## config.mk

```make
export PLATFORM = asap7
export DESIGN_NAME = alu_share_arbiter
export DESIGN_NICKNAME = d
export VERILOG_FILES = /design/src/rtl/alu_share_arbiter.sv
export SDC_FILE = /design/constraint.sdc
export NUM_CORES = 1
export LEC_CHECK = 0
export ABC_AREA = 1
export BUFFER_PORTS_ARGS = -buffer_cell BUFx2_ASAP7_75t_R
export CELL_PAD_IN_SITES_DETAIL_PLACEMENT = 1
export CELL_PAD_IN_SITES_GLOBAL_PLACEMENT = 1
export CORE_ASPECT_RATIO = 1.2
export CORE_MARGIN = 1.5
export CORE_UTILIZATION = 35
export CORNER = WC
export CTS_CLUSTER_DIAMETER = 40
export DETAILED_ROUTE_END_ITERATION = 16
export PLACE_DENSITY = 0.76
export SLEW_MARGIN = 40
export SYNTH_ARGS = -nofsm -noshare
export SYNTH_HDL_FRONTEND = slang
export SYNTH_SLANG_ARGS = --single-unit
```

## constraint.sdc

```tcl
# times in ps, capacitances in fF
create_clock -name Clk -period 350 [get_ports Clk]
set_clock_uncertainty 5 [all_clocks]
set_input_delay 52.5 -clock Clk [delete_from_list [all_inputs] [get_ports Clk]]
set_output_delay 52.5 -clock Clk [all_outputs]
set_load 10 [all_outputs]
```

## src/rtl/alu_share_arbiter.sv

```systemverilog
// Round-robin arbiter sharing one external combinational ALU between two requesters.
// Operands and results are registered; a single transaction is in flight at a time.
module alu_share_arbiter #(
   parameter int W   = 8,
   parameter int OPW = 3
) (
   input  logic           Clk,
   input  logic           Reset,
   input  logic           req0_valid,
   output logic           req0_ready,
   input  logic [W-1:0]   req0_a,
   input  logic [W-1:0]   req0_b,
   input  logic [OPW-1:0] req0_op,
   input  logic           req1_valid,
   output logic           req1_ready,
   input  logic [W-1:0]   req1_a,
   input  logic [W-1:0]   req1_b,
   input  logic [OPW-1:0] req1_op,
   output logic           rsp0_valid,
   input  logic           rsp0_ready,
   output logic           rsp1_valid,
   input  logic           rsp1_ready,
   output logic [W-1:0]   rsp_out,
   output logic           rsp_eq,
   output logic           rsp_lt,
   output logic [W-1:0]   alu_a,
   output logic [W-1:0]   alu_b,
   output logic [OPW-1:0] alu_op,
   input  logic [W-1:0]   alu_out,
   input  logic           alu_eq,
   input  logic           alu_lt
);

   typedef enum logic [1:0] {IDLE, EXEC, RESP} state_e;

   state_e         state_q, state_d;
   logic           last_grant_q, last_grant_d;
   logic           owner_q, owner_d;
   logic [W-1:0]   a_q, a_d;
   logic [W-1:0]   b_q, b_d;
   logic [OPW-1:0] op_q, op_d;
   logic [W-1:0]   res_q, res_d;
   logic           eq_q, eq_d;
   logic           lt_q, lt_d;
   logic           rsp0_valid_q, rsp0_valid_d;
   logic           rsp1_valid_q, rsp1_valid_d;

   logic           grant0, grant1;
   logic           acc0, acc1;
   logic           rsp_take;

   always_comb begin
      // A tie goes to the requester that was not served last.
      grant0     = req0_valid & (~req1_valid | last_grant_q);
      grant1     = req1_valid & (~req0_valid | ~last_grant_q);
      req0_ready = (state_q == IDLE) & ~Reset & grant0;
      req1_ready = (state_q == IDLE) & ~Reset & grant1;
      acc0       = req0_valid & req0_ready;
      acc1       = req1_valid & req1_ready;
      rsp_take   = owner_q ? rsp1_ready : rsp0_ready;

      state_d      = state_q;
      last_grant_d = last_grant_q;
      owner_d      = owner_q;
      a_d          = a_q;
      b_d          = b_q;
      op_d         = op_q;
      res_d        = res_q;
      eq_d         = eq_q;
      lt_d         = lt_q;
      rsp0_valid_d = rsp0_valid_q;
      rsp1_valid_d = rsp1_valid_q;

      case (state_q)
         IDLE: begin
            if (acc0) begin
               a_d          = req0_a;
               b_d          = req0_b;
               op_d         = req0_op;
               owner_d      = 1'b0;
               last_grant_d = 1'b0;
               state_d      = EXEC;
            end else if (acc1) begin
               a_d          = req1_a;
               b_d          = req1_b;
               op_d         = req1_op;
               owner_d      = 1'b1;
               last_grant_d = 1'b1;
               state_d      = EXEC;
            end
         end
         EXEC: begin
            res_d        = alu_out;
            eq_d         = alu_eq;
            lt_d         = alu_lt;
            rsp0_valid_d = ~owner_q;
            rsp1_valid_d = owner_q;
            state_d      = RESP;
         end
         RESP: begin
            if (rsp_take) begin
               rsp0_valid_d = 1'b0;
               rsp1_valid_d = 1'b0;
               state_d      = IDLE;
            end
         end
         default: state_d = IDLE;
      endcase
   end

   always_ff @(posedge Clk) begin
      if (Reset) begin
         state_q      <= IDLE;
         last_grant_q <= 1'b1;
         owner_q      <= 1'b0;
         a_q          <= '0;
         b_q          <= '0;
         op_q         <= '0;
         res_q        <= '0;
         eq_q         <= 1'b0;
         lt_q         <= 1'b0;
         rsp0_valid_q <= 1'b0;
         rsp1_valid_q <= 1'b0;
      end else begin
         state_q      <= state_d;
         last_grant_q <= last_grant_d;
         owner_q      <= owner_d;
         a_q          <= a_d;
         b_q          <= b_d;
         op_q         <= op_d;
         res_q        <= res_d;
         eq_q         <= eq_d;
         lt_q         <= lt_d;
         rsp0_valid_q <= rsp0_valid_d;
         rsp1_valid_q <= rsp1_valid_d;
      end
   end

   assign alu_a      = a_q;
   assign alu_b      = b_q;
   assign alu_op     = op_q;
   assign rsp_out    = res_q;
   assign rsp_eq     = eq_q;
   assign rsp_lt     = lt_q;
   assign rsp0_valid = rsp0_valid_q;
   assign rsp1_valid = rsp1_valid_q;

endmodule

```

==> load_flow_metrics.sql, run 1 <==
INSERT INTO impl_metrics (metric_group, metric, value, unit) VALUES
('run_status', 'result_of_the_run', 'complete, but fails checks', ''),
('routing', 'viasPerCell', '5.30', ''),
('setup_path', 'critPathBufInv', '4', ''),
('routing', 'drt-pass1-iter-count', '2', ''),
('global_routing', 'globalRouteOverflowTotal', '0', ''),
('floorplan', 'core.rowCount', '34', ''),
('setup_path', 'cp_cell_sequence', 'BUFx3 -> OAI21x1 -> INVx2 -> NAND2x2 -> INVx2 -> BUFx6f', ''),
('synth', 'distinct_cell_type_count_after_synthesis', '18', ''),
('finish', 'final_layout_size_suffix_gt1_frac', '0.539', ''),
('clock_network', 'tritoncts_buffer_count', '5', ''),
('routing', 'routedWlPerCell', '1.66', 'um'),
('setup_path', 'critPathArrivalTime', '320', 'ps'),
('routing', 'drc_errors', '0', ''),
('run_status', 'violations', 'negative setup slack', ''),
('global_routing', 'grt_start_max_net_pins', '32', ''),
('setup_path', 'crit_path_frequent_cell', 'INVx2', ''),
('setup_path', 'critical_path_peak_fanout', '2', ''),
('floorplan', 'num_io_pins', '87', ''),
('placed_design', 'dp_hpwl', '525', 'um'),
('finish', 'finalNonFillerCells', '428', ''),
('setup_path', 'worst_path_largest_cell_delay', '92', 'ps'),
('floorplan', 'die_area', '137', 'um^2'),
('power_and_ir_drop', 'power.leakage', '501', 'nW'),
('power_and_ir_drop', 'total_power', '0.000272', 'W'),
('synth', 'syn-cell-area', '26.6', 'um^2'),
('floorplan', 'fp.coreArea', '72.9', 'um^2'),
('power_and_ir_drop', 'power_density_over_cell_area', '6840', 'mW/mm^2'),
('clock_network', 'clock_root_buffer', 'BUFx2', ''),
('setup_path', 'critical_path_source_type', 'flip-flop', ''),
('placed_design', 'gp_congestion', '0.513', ''),
('finish', 'flow.area_growth_from_synthesis', '50.0', '%'),
('setup_path', 'critical_path.endpoint_type', 'output pin', ''),
('setup_path', 'rr_startpoint', 'last_grant_q', ''),
('routing', 'wirelength', '711', 'um'),
('sta', 'setup_viol', '2', ''),
('sta', 'worst_slew_margin_rel', '0.422', ''),
('sta', 'period_minus_slack', '378', 'ps'),
('finish', 'fin_area', '39.8', 'um^2'),
('global_routing', 'first_pass_grt_wire_length', '1150', 'um'),
('sta', 'finalMaxSlewViolations', '0', ''),
('job', 'max-cap-violations', '0', ''),
('routing', 'ant_nets', '0', ''),
('clock_network', 'cts_tree', 'built', ''),
('sta', 'tightest_slew', '185', 'ps'),
('synth', 'postSynthCellCount', '210', ''),
('setup_path', 'timing.critical_path.max_delay_family', 'buffers and inverters', ''),
('clock_network', 'cts.reportedPaths.clkPinSlew', '49', 'ps'),
('clock_network', 'htreeDepth', '2', ''),
('sta', 'fin_crit_sh', '1.08', ''),
('finish', 'nets', '413', ''),
('clock_network', 'worstSkewPairLatency', '78', 'ps'),
('finish', 'n_fill_cell', '580', ''),
('setup_path', 'timing.critical_path.slowest_stage_cell', 'DFFHQNx1', ''),
('floorplan', 'initial_utilization', '0.364', ''),
('setup_path', 'critical_path.startpoint', 'last_grant_q', ''),
('clock_network', 'cts_sinks', '35', ''),
('floorplan', 'floorplan.die.height', '12.5', 'um'),
('synth', 'yosys_register_bits', '35', ''),
('synth', 'synth.avg_cell_area', '0.126', 'um^2'),
('sta', 'timing.final.ws_setup', '-27.6', 'ps'),
('sta', 'hold_slack', '5.23', 'ps'),
('min_path', 'hold_path.startpoint', 'req0_valid', ''),
('placed_design', 'placed_cells', '363', ''),
('synth', 'synth-seq-area-share', '0.384', ''),
('routing', 'drt_iter0_markers', '27', ''),
('finish', 'fin_util', '0.546', ''),
('power_and_ir_drop', 'max-vdd-ir-drop', '1.69', 'mV'),
('min_path', 'hold_class', 'input port to flip-flop', ''),
('finish', 'diodes', '0', ''),
('global_routing', 'gr-usage-all-layers', '0.0642', ''),
('placed_design', 'placement.cell_area', '34.4', 'um^2'),
('synth', 'yosysWarningCount', '1', ''),
('clock_network', 'clock_path_buffers', '2', ''),
('setup_path', 'setup.worst_path.class', 'flip-flop to output pin', ''),
('routing', 'vias', '2269', ''),
('sta', 'unrepaired_setup_endpoints_after_global_routing', 'yes', ''),
('global_routing', 'via_count_of_the_first_global_routing_pass', '2480', ''),
('placed_design', 'portBuffers', '86', ''),
('floorplan', 'die_width', '11.0', 'um'),
('setup_path', 'critPathRequiredTime', '293', 'ps'),
('sta', 'fmax', '2650', 'MHz'),
('sta', 'hold_viol_final', '0', ''),
('synth', 'synth_nets', '264', '');
==> area by class of cell <==
cell class | count | area [um^2] | area share
Timing Repair Buffer | 155 | 12.0 | 0.302
Sequential cell | 35 | 10.2 | 0.256
Multi-Input combinational cell | 118 | 12.9 | 0.324
Clock buffer | 8 | 0.671 | 0.0168
Inverter | 44 | 2.03 | 0.0509
Tap cell | 68 | 1.98 | 0.0498
==> worst register-to-register path: cells and delay by family (launching register included) <==
| family | cells | stage delay [ps] |
|---|---|---|
| buffers and inverters | 4 | 132 |
| flip-flops | 1 | 92 |
| AO/OA/AOI/OAI | 3 | 70 |
| AND/OR/NAND/NOR | 1 | 19 |
==> flip-flops by register name, indices dropped and copies added, names as in the netlist <==
register      cells
rsp0_valid        1
alu_op            3
rsp1_valid        1
rsp_out           8
alu_a             8
rsp_lt            1
alu_b             8
owner_q           1
last_grant_q      1
state_q           2
rsp_eq            1
==> worst paths after layout <==
path,slack [ps],to,depth (start not counted)
worst max-delay path,-28,req1_ready,6
worst max register to register,10,alu_op[1],8
worst min-delay path,5,state_q[0],3
worst min register to register,88,rsp0_valid,3
==> cell usage in the layout, fill, tap and decap left out, types with 3 or more instances in the layout <==
cell type,instances
BUFx2,148
OAI21x1,42
INVx1,38
DFFHQNx1,35
AOI21x1,23
NAND2x1,22
OA21x2,20
BUFx6f,9
INVx2,5
BUFx3,4
NOR2x1,3
==> cell usage after synthesis (all sizes together) <==
library cell,number,share of area
OA21,20,0.077
BUF,13,0.055
NAND2,23,0.078
AO21,2,0.0066
AND2,2,0.0066
NAND3,1,0.011
OAI21,42,0.18
DFFHQN,35,0.38
INV,44,0.074
AOI21,23,0.10
AOI211,1,0.0066
NOR2,4,0.015
==> layer usage <==
layer  wire length, um  vias up  GRT usage
M1                   -      959          -
M2                 233     1146      0.111
M3                 359      113      0.136
M4                  62       51     0.0303
M5                  56        0     0.0354
M6                   0        0          0
M7                   0        -          0
==> power by group <==
part           leakage, nW  internal [W]  switching [W]
sequential            95.4      0.000106     0.00000292
clock                 9.43     0.0000216      0.0000309
combinational          396     0.0000404      0.0000697
total                  501      0.000168       0.000104
==> through the flow <==
step	worst slack, ps	setup TNS [ps]
after floorplan	14.6	0
after global placement	20.7	0
after detailed placement	20.6	0
after CTS	-30.4	-42.3
after global routing	-43.6	-62.9
final	-27.6	-32.2
==> logic make-up after synthesis <==
logic type	Yosys count	share of synthesized area
DFF	35	0.384
and+or+nand+nor	30	0.111
AOI/OAI and AO/OA	88	0.376
buffers and inverters	57	0.129
==> repair_timing <==
item | CTS | global route
pin swaps | 4 | 2
hold buffers | 47 | 2
hold endpoints to repair | 30 | 2
gates cloned | 0 | 2
setup buffers | 6 | 0
resized for setup | 8 | 16
endpoints found under the setup margin | 2 | 24
(Power assumes the default switching activity.)
==> run 2: changes to the inputs <==
--- a/config.mk
+++ b/config.mk
@@ -16,6 +16,7 @@
 export CTS_CLUSTER_DIAMETER = 40
 export DETAILED_ROUTE_END_ITERATION = 16
 export PLACE_DENSITY = 0.76
+export REMOVE_ABC_BUFFERS = 1
 export SLEW_MARGIN = 40
 export SYNTH_ARGS = -nofsm -noshare
 export SYNTH_HDL_FRONTEND = slang
==> constraint.sdc (replaced) <==
# times in ps, capacitances in fF
create_clock -name Clk -period 480 [get_ports Clk]
set_clock_uncertainty 5 [all_clocks]
set_input_delay 72 -clock Clk [delete_from_list [all_inputs] [get_ports Clk]]
set_output_delay 72 -clock Clk [all_outputs]
set_load 10 [all_outputs]
==> run 2 against run 1 <==
Net effect: the flow now finishes without violations; via count fell by 10%; setup slack improved by 77 ps; sequential power fell by 27%; combinational power fell by 35%; critical endpoint unchanged.
==> load_flow_metrics.sql, run 2 (synthesized netlist as in run 1, its figures left out) <==
INSERT INTO impl_metrics (metric_group, metric, value, unit) VALUES
('run_status', 'result_of_the_run', 'complete, no violations', ''),
('floorplan', 'die_area', '137', 'um^2'),
('global_routing', 'globalRouteOverflowTotal', '0', ''),
('global_routing', 'grt_start_max_net_pins', '32', ''),
('power_and_ir_drop', 'power.leakage', '424', 'nW'),
('global_routing', 'via_count_of_the_first_global_routing_pass', '2166', ''),
('floorplan', 'num_io_pins', '87', ''),
('placed_design', 'placed_cells', '359', ''),
('power_and_ir_drop', 'total_power', '0.000192', 'W'),
('clock_network', 'tritoncts_buffer_count', '5', ''),
('power_and_ir_drop', 'p_sw_frac', '0.380', ''),
('clock_network', 'worstSkewPairLatency', '77', 'ps'),
('min_path', 'holdPathStages', '3', ''),
('routing', 'wirelength', '623', 'um'),
('floorplan', 'floorplan.die.height', '12.5', 'um'),
('finish', 'nets', '355', ''),
('min_path', 'hold_class', 'input port to flip-flop', ''),
('clock_network', 'htreeDepth', '2', ''),
('finish', 'finalNonFillerCells', '370', ''),
('setup_path', 'critical_path_source_type', 'flip-flop', ''),
('sta', 'unrepaired_setup_endpoints_after_global_routing', 'no', ''),
('setup_path', 'critPathRequiredTime', '403', 'ps'),
('finish', 'final_layout_size_suffix_gt1_frac', '0.440', ''),
('routing', 'ant_nets', '0', ''),
('placed_design', 'portBuffers', '86', ''),
('clock_network', 'clock_root_buffer', 'BUFx2', ''),
('placed_design', 'gp_congestion', '0.521', ''),
('sta', 'finalMaxSlewViolations', '0', ''),
('job', 'max-cap-violations', '0', ''),
('routing', 'viasPerCell', '5.51', ''),
('sta', 'fin_crit_sh', '0.897', ''),
('sta', 'setup_viol', '0', ''),
('sta', 'worst_slew_margin_rel', '0.603', ''),
('clock_network', 'cts.reportedPaths.clkPinSlew', '51', 'ps'),
('finish', 'most_common_library_cell_in_the_layout_ignoring_fill_and_taps', 'BUFx2', ''),
('finish', 'final_cell_mix', '99 x BUFx2, 42 x OAI21x1, 41 x INVx1', ''),
('power_and_ir_drop', 'power.clock.fraction', '0.213', ''),
('finish', 'flow.area_growth_from_synthesis', '32.6', '%'),
('setup_path', 'critPathArrivalTime', '354', 'ps'),
('placed_design', 'dp_hpwl', '516', 'um'),
('routing', 'drt_iter0_markers', '19', ''),
('setup_path', 'critical_path.endpoint_type', 'output pin', ''),
('clock_network', 'post_cts_resized', '0', ''),
('clock_network', 'clock_path_buffers', '2', ''),
('routing', 'vias', '2037', ''),
('floorplan', 'initial_utilization', '0.364', ''),
('clock_network', 'cts_sinks', '35', ''),
('power_and_ir_drop', 'sequential_share_of_power', '0.416', ''),
('routing', 'drc_errors', '0', ''),
('sta', 'hold_viol_final', '0', ''),
('power_and_ir_drop', 'intPower', '0.000119', 'W'),
('global_routing', 'first_pass_grt_wire_length', '1040', 'um'),
('power_and_ir_drop', 'power.net_switching', '0.0000729', 'W'),
('power_and_ir_drop', 'power_frac_comb', '0.371', ''),
('floorplan', 'die_width', '11.0', 'um'),
('clock_network', 'cts_tree', 'built', ''),
('sta', 'fmax', '2320', 'MHz'),
('power_and_ir_drop', 'power_density_over_cell_area', '5450', 'mW/mm^2'),
('setup_path', 'critical_path_peak_fanout', '3', ''),
('global_routing', 'gr-usage-all-layers', '0.0578', ''),
('routing', 'routedWlPerCell', '1.68', 'um'),
('setup_path', 'cp_cell_sequence', 'NAND3x2 -> INVx2 -> NAND2x2 -> INVx1 -> BUFx2', ''),
('setup_path', 'r2r_cells', '6', ''),
('routing', 'drt-pass1-iter-count', '2', ''),
('sta', 'period_minus_slack', '431', 'ps'),
('setup_path', 'setup.worst_path.class', 'flip-flop to output pin', ''),
('power_and_ir_drop', 'max-vdd-ir-drop', '1.62', 'mV'),
('floorplan', 'fp.coreArea', '72.9', 'um^2'),
('setup_path', 'timing.critical_path.slowest_stage_cell', 'DFFHQNx1', ''),
('setup_path', 'worst_path_largest_cell_delay', '113', 'ps'),
('finish', 'n_fill_cell', '535', ''),
('floorplan', 'core.rowCount', '34', ''),
('sta', 'tightest_slew', '127', 'ps'),
('finish', 'diodes', '0', '');
## run 2: layout make-up
type                            count  area (um^2)  area share
Sequential cell                    35         10.2       0.290
Clock buffer                        8        0.714      0.0203
Timing Repair Buffer               97         7.41       0.210
Tap cell                           68         1.98      0.0563
Multi-Input combinational cell    118         12.9       0.367
Inverter                           44         1.97      0.0559
## run 2: per-stage QoR
stage | cell area [um^2] | utilization | worst slack (ps) | hold slack (ps) | setup TNS (ps)
5_1_grt | 35.2 | 0.483 | 27.7 | 8.81 | 0
3_5_place_dp | 34.0 | 0.467 | 105 | 89.4 | 0
6_report | 35.2 | 0.483 | 49.4 | 15.3 | 0
3_3_place_gp | 34.0 | 0.467 | 111 | 88.7 | 0
2_1_floorplan | 25.1 | - | -71.7 | 58.3 | -1448
4_1_cts | 34.7 | 0.477 | 45.3 | 3.50 | 0
## run 2: worst paths after layout
kind              startpoint          to  slack, ps
setup / recovery  state_q[0]  req1_ready         49
hold / removal     req1_a[0]    alu_a[0]         15
setup reg to reg  state_q[0]    alu_a[0]        107
hold reg to reg   rsp0_valid  rsp0_valid         88
## run 2: power by group through the flow
stage	registers (W)	logic, W	clock network [W]
floorplan	0.0000826	0.0000538	0
global placement	0.0000828	0.0000712	0
detailed placement	0.0000829	0.0000715	0
CTS	0.0000799	0.0000717	0.0000417
global route	0.0000803	0.0000747	0.0000438
finish	0.0000799	0.0000712	0.0000408
## run 2: repair_timing
| item | in CTS | in global routing |
|---|---|---|
| hold buffers | 0 | 1 |
| setup buffers | 0 | 0 |
| endpoints found under the hold margin | 0 | 1 |
| setup endpoints to repair | 0 | 0 |
## run 2: critical path, delay by kind of cell (launching register included)
family / cells / cell delay [ps]
buffers and inverters: 3 / 90
DFF: 1 / 113
and+or+nand+nor: 2 / 71
## run 2: layer usage
metal | global-route usage | routed length, um | vias to the layer above
M1 | - | - | 843
M2 | 0.119 | 241 | 1022
M3 | 0.105 | 263 | 134
M4 | 0.0352 | 77 | 38
M5 | 0.0249 | 40 | 0
M6 | 0 | 0 | 0
M7 | 0 | 0 | -
==> run 3: changes to the inputs <==
==> constraint.sdc (replaced) <==
# times in ps, capacitances in fF
create_clock -name Clk -period 480 [get_ports Clk]
set_clock_uncertainty 5 [all_clocks]
set_input_delay 120 -clock Clk [delete_from_list [all_inputs] [get_ports Clk]]
set_output_delay 120 -clock Clk [all_outputs]
set_load 10 [all_outputs]
==> run 3 against run 2 <==
Net effect: clock power up 39%; sequential power about the same; design area up 0.21%; clock-buffer cell count unchanged; first-iteration DRC count up 42%; fmax down 7.5%; die area unchanged; core utilization up 0.10 points; sequential share of layout area down 0.060 points; critical path depth unchanged; hold slack better by 39 ps; global-route usage up 0.13 points.
==> load_flow_metrics.sql, run 3 (synthesized netlist as in run 1, its figures left out) <==
INSERT INTO impl_metrics (metric_group, metric, value, unit) VALUES
('min_path', 'hold_path.startpoint', 'Reset', ''),
('setup_path', 'r2r_cells', '6', ''),
('power_and_ir_drop', 'sequential_share_of_power', '0.384', ''),
('setup_path', 'critical_path.startpoint', 'state_q[1]', ''),
('power_and_ir_drop', 'power_frac_comb', '0.344', ''),
('routing', 'drc_errors', '0', ''),
('clock_network', 'cts.reportedPaths.clkPinSlew', '54', 'ps'),
('setup_path', 'critical_path.endpoint_type', 'output pin', ''),
('routing', 'ant_nets', '0', ''),
('global_routing', 'first_pass_grt_wire_length', '1050', 'um'),
('floorplan', 'core.rowCount', '34', ''),
('setup_path', 'reg2reg_to', 'alu_b[5]', ''),
('sta', 'setup_viol', '0', ''),
('finish', 'nets', '354', ''),
('placed_design', 'placement.cell_area', '34.0', 'um^2'),
('clock_network', 'post_cts_resized', '0', ''),
('clock_network', 'cts_sinks', '35', ''),
('floorplan', 'num_io_pins', '87', ''),
('min_path', 'hold_class', 'input port to flip-flop', ''),
('power_and_ir_drop', 'max-vdd-ir-drop', '1.19', 'mV'),
('floorplan', 'floorplan.die.height', '12.5', 'um'),
('power_and_ir_drop', 'power.net_switching', '0.0000742', 'W'),
('finish', 'fin_util', '0.484', ''),
('sta', 'period_minus_slack', '466', 'ps'),
('finish', 'fin_area', '35.3', 'um^2'),
('placed_design', 'portBuffers', '86', ''),
('global_routing', 'via_count_of_the_first_global_routing_pass', '2125', ''),
('power_and_ir_drop', 'power_density_over_cell_area', '5900', 'mW/mm^2'),
('setup_path', 'critPathRequiredTime', '355', 'ps'),
('routing', 'drt_iter0_markers', '27', ''),
('floorplan', 'die_width', '11.0', 'um'),
('clock_network', 'tritoncts_buffer_count', '5', ''),
('routing', 'vias', '2027', ''),
('finish', 'diodes', '0', ''),
('finish', 'flow.area_growth_from_synthesis', '32.8', '%'),
('finish', 'most_common_library_cell_in_the_layout_ignoring_fill_and_taps', 'BUFx2', ''),
('finish', 'final_layout_size_suffix_gt1_frac', '0.439', ''),
('sta', 'setup-tns-final', '0', 'ps'),
('sta', 'timing.final.ws_setup', '14.4', 'ps'),
('floorplan', 'die_area', '137', 'um^2'),
('power_and_ir_drop', 'p_sw_frac', '0.357', ''),
('clock_network', 'cts_hold_buffers', '0', ''),
('setup_path', 'rr_startpoint', 'state_q[1]', ''),
('sta', 'tightest_slew', '183', 'ps'),
('global_routing', 'globalRouteOverflowTotal', '0', ''),
('routing', 'routedWlPerCell', '1.73', 'um'),
('clock_network', 'clock_path_buffers', '2', ''),
('sta', 'worst_slew_margin_rel', '0.428', ''),
('setup_path', 'setup.worst_path.class', 'flip-flop to output pin', ''),
('job', 'max-cap-violations', '0', ''),
('clock_network', 'worstSkewPairLatency', '78', 'ps'),
('clock_network', 'htreeDepth', '2', ''),
('routing', 'drt-pass1-iter-count', '2', ''),
('power_and_ir_drop', 'power.clock.fraction', '0.273', ''),
('min_path', 'hold_path_end', 'rsp1_valid', ''),
('power_and_ir_drop', 'power.leakage', '427', 'nW'),
('floorplan', 'fp.coreArea', '72.9', 'um^2'),
('sta', 'hold_slack', '54.6', 'ps'),
('clock_network', 'cts_tree', 'built', ''),
('placed_design', 'detailedPlace.worstSlack', '34.0', 'ps'),
('clock_network', 'clock_root_buffer', 'BUFx2', ''),
('min_path', 'holdPathStages', '2', ''),
('power_and_ir_drop', 'intPower', '0.000133', 'W'),
('setup_path', 'worst-r2r-setup-slack', '99', 'ps'),
('routing', 'wirelength', '639', 'um'),
('setup_path', 'critical_path_peak_fanout', '3', ''),
('sta', 'hold_viol_final', '0', ''),
('run_status', 'result_of_the_run', 'complete, no violations', ''),
('placed_design', 'dp_hpwl', '507', 'um'),
('setup_path', 'critical_path_source_type', 'flip-flop', ''),
('placed_design', 'gp_congestion', '0.529', ''),
('global_routing', 'grt_start_max_net_pins', '32', ''),
('sta', 'fin_crit_sh', '0.970', ''),
('setup_path', 'critPathArrivalTime', '341', 'ps'),
('sta', 'fmax', '2150', 'MHz'),
('routing', 'viasPerCell', '5.49', ''),
('finish', 'final_cell_mix', '98 x BUFx2, 42 x OAI21x1, 41 x INVx1', ''),
('floorplan', 'initial_utilization', '0.364', ''),
('global_routing', 'gr-usage-all-layers', '0.0591', ''),
('sta', 'finalMaxSlewViolations', '0', '');
## run 3: layer usage
layer | part of all wire | routed length, um | global-route usage | vias to the layer above
M7 | 0 | 0 | 0 | -
M4 | 0.12 | 74 | 0.0358 | 37
M5 | 0.070 | 45 | 0.0287 | 0
M3 | 0.42 | 270 | 0.104 | 119
M1 | - | - | - | 841
M6 | 0 | 0 | 0 | 0
M2 | 0.39 | 249 | 0.124 | 1030
## run 3: area by class of cell
class | count | area [um^2]
fillers | 551 | 37.6
multi-input cells | 118 | 12.9
flip-flops and latches | 35 | 10.2
repair buffers | 96 | 7.12
well taps | 68 | 1.98
inverters | 44 | 1.97
clock buffers | 8 | 1.08
## run 3: worst max path at each step
stage,slack (ps),cells past startpoint,to
2_1_floorplan,-120,6,alu_a[0]
3_3_place_gp,27,5,rsp_out[5]
3_5_place_dp,34,8,alu_b[5]
4_1_cts,5,5,req1_ready
5_1_grt,-2,5,req1_ready
6_report,14,5,req1_ready
## run 3: metrics by stage
stage               instances  total power, W
floorplan                 197        0.000136
global placement          358        0.000154
detailed placement        358        0.000154
CTS                       367        0.000210
global route              369        0.000215
finish                    369        0.000208
## run 3: timing repair
item	CTS	global route
setup buffers	1	2
setup endpoints to repair	1	2
pin swaps	1	0
gates cloned	0	0
## run 3: critical path, stage by stage (launching register included)
cell and delay [ps]:
DFFHQNx1 108, NAND3x2 46, INVx2 22, NAND2x2 18
INVx1 13, BUFx2 53
## run 3: power groups by stage
stage / Clock [W] / Sequential (W) / Combinational (W)
after floorplan: 0 / 0.0000826 / 0.0000538
after global placement: 0 / 0.0000828 / 0.0000714
after detailed placement: 0 / 0.0000829 / 0.0000716
after CTS: 0.0000577 / 0.0000799 / 0.0000720
after global routing: 0.0000598 / 0.0000802 / 0.0000750
final: 0.0000567 / 0.0000797 / 0.0000715
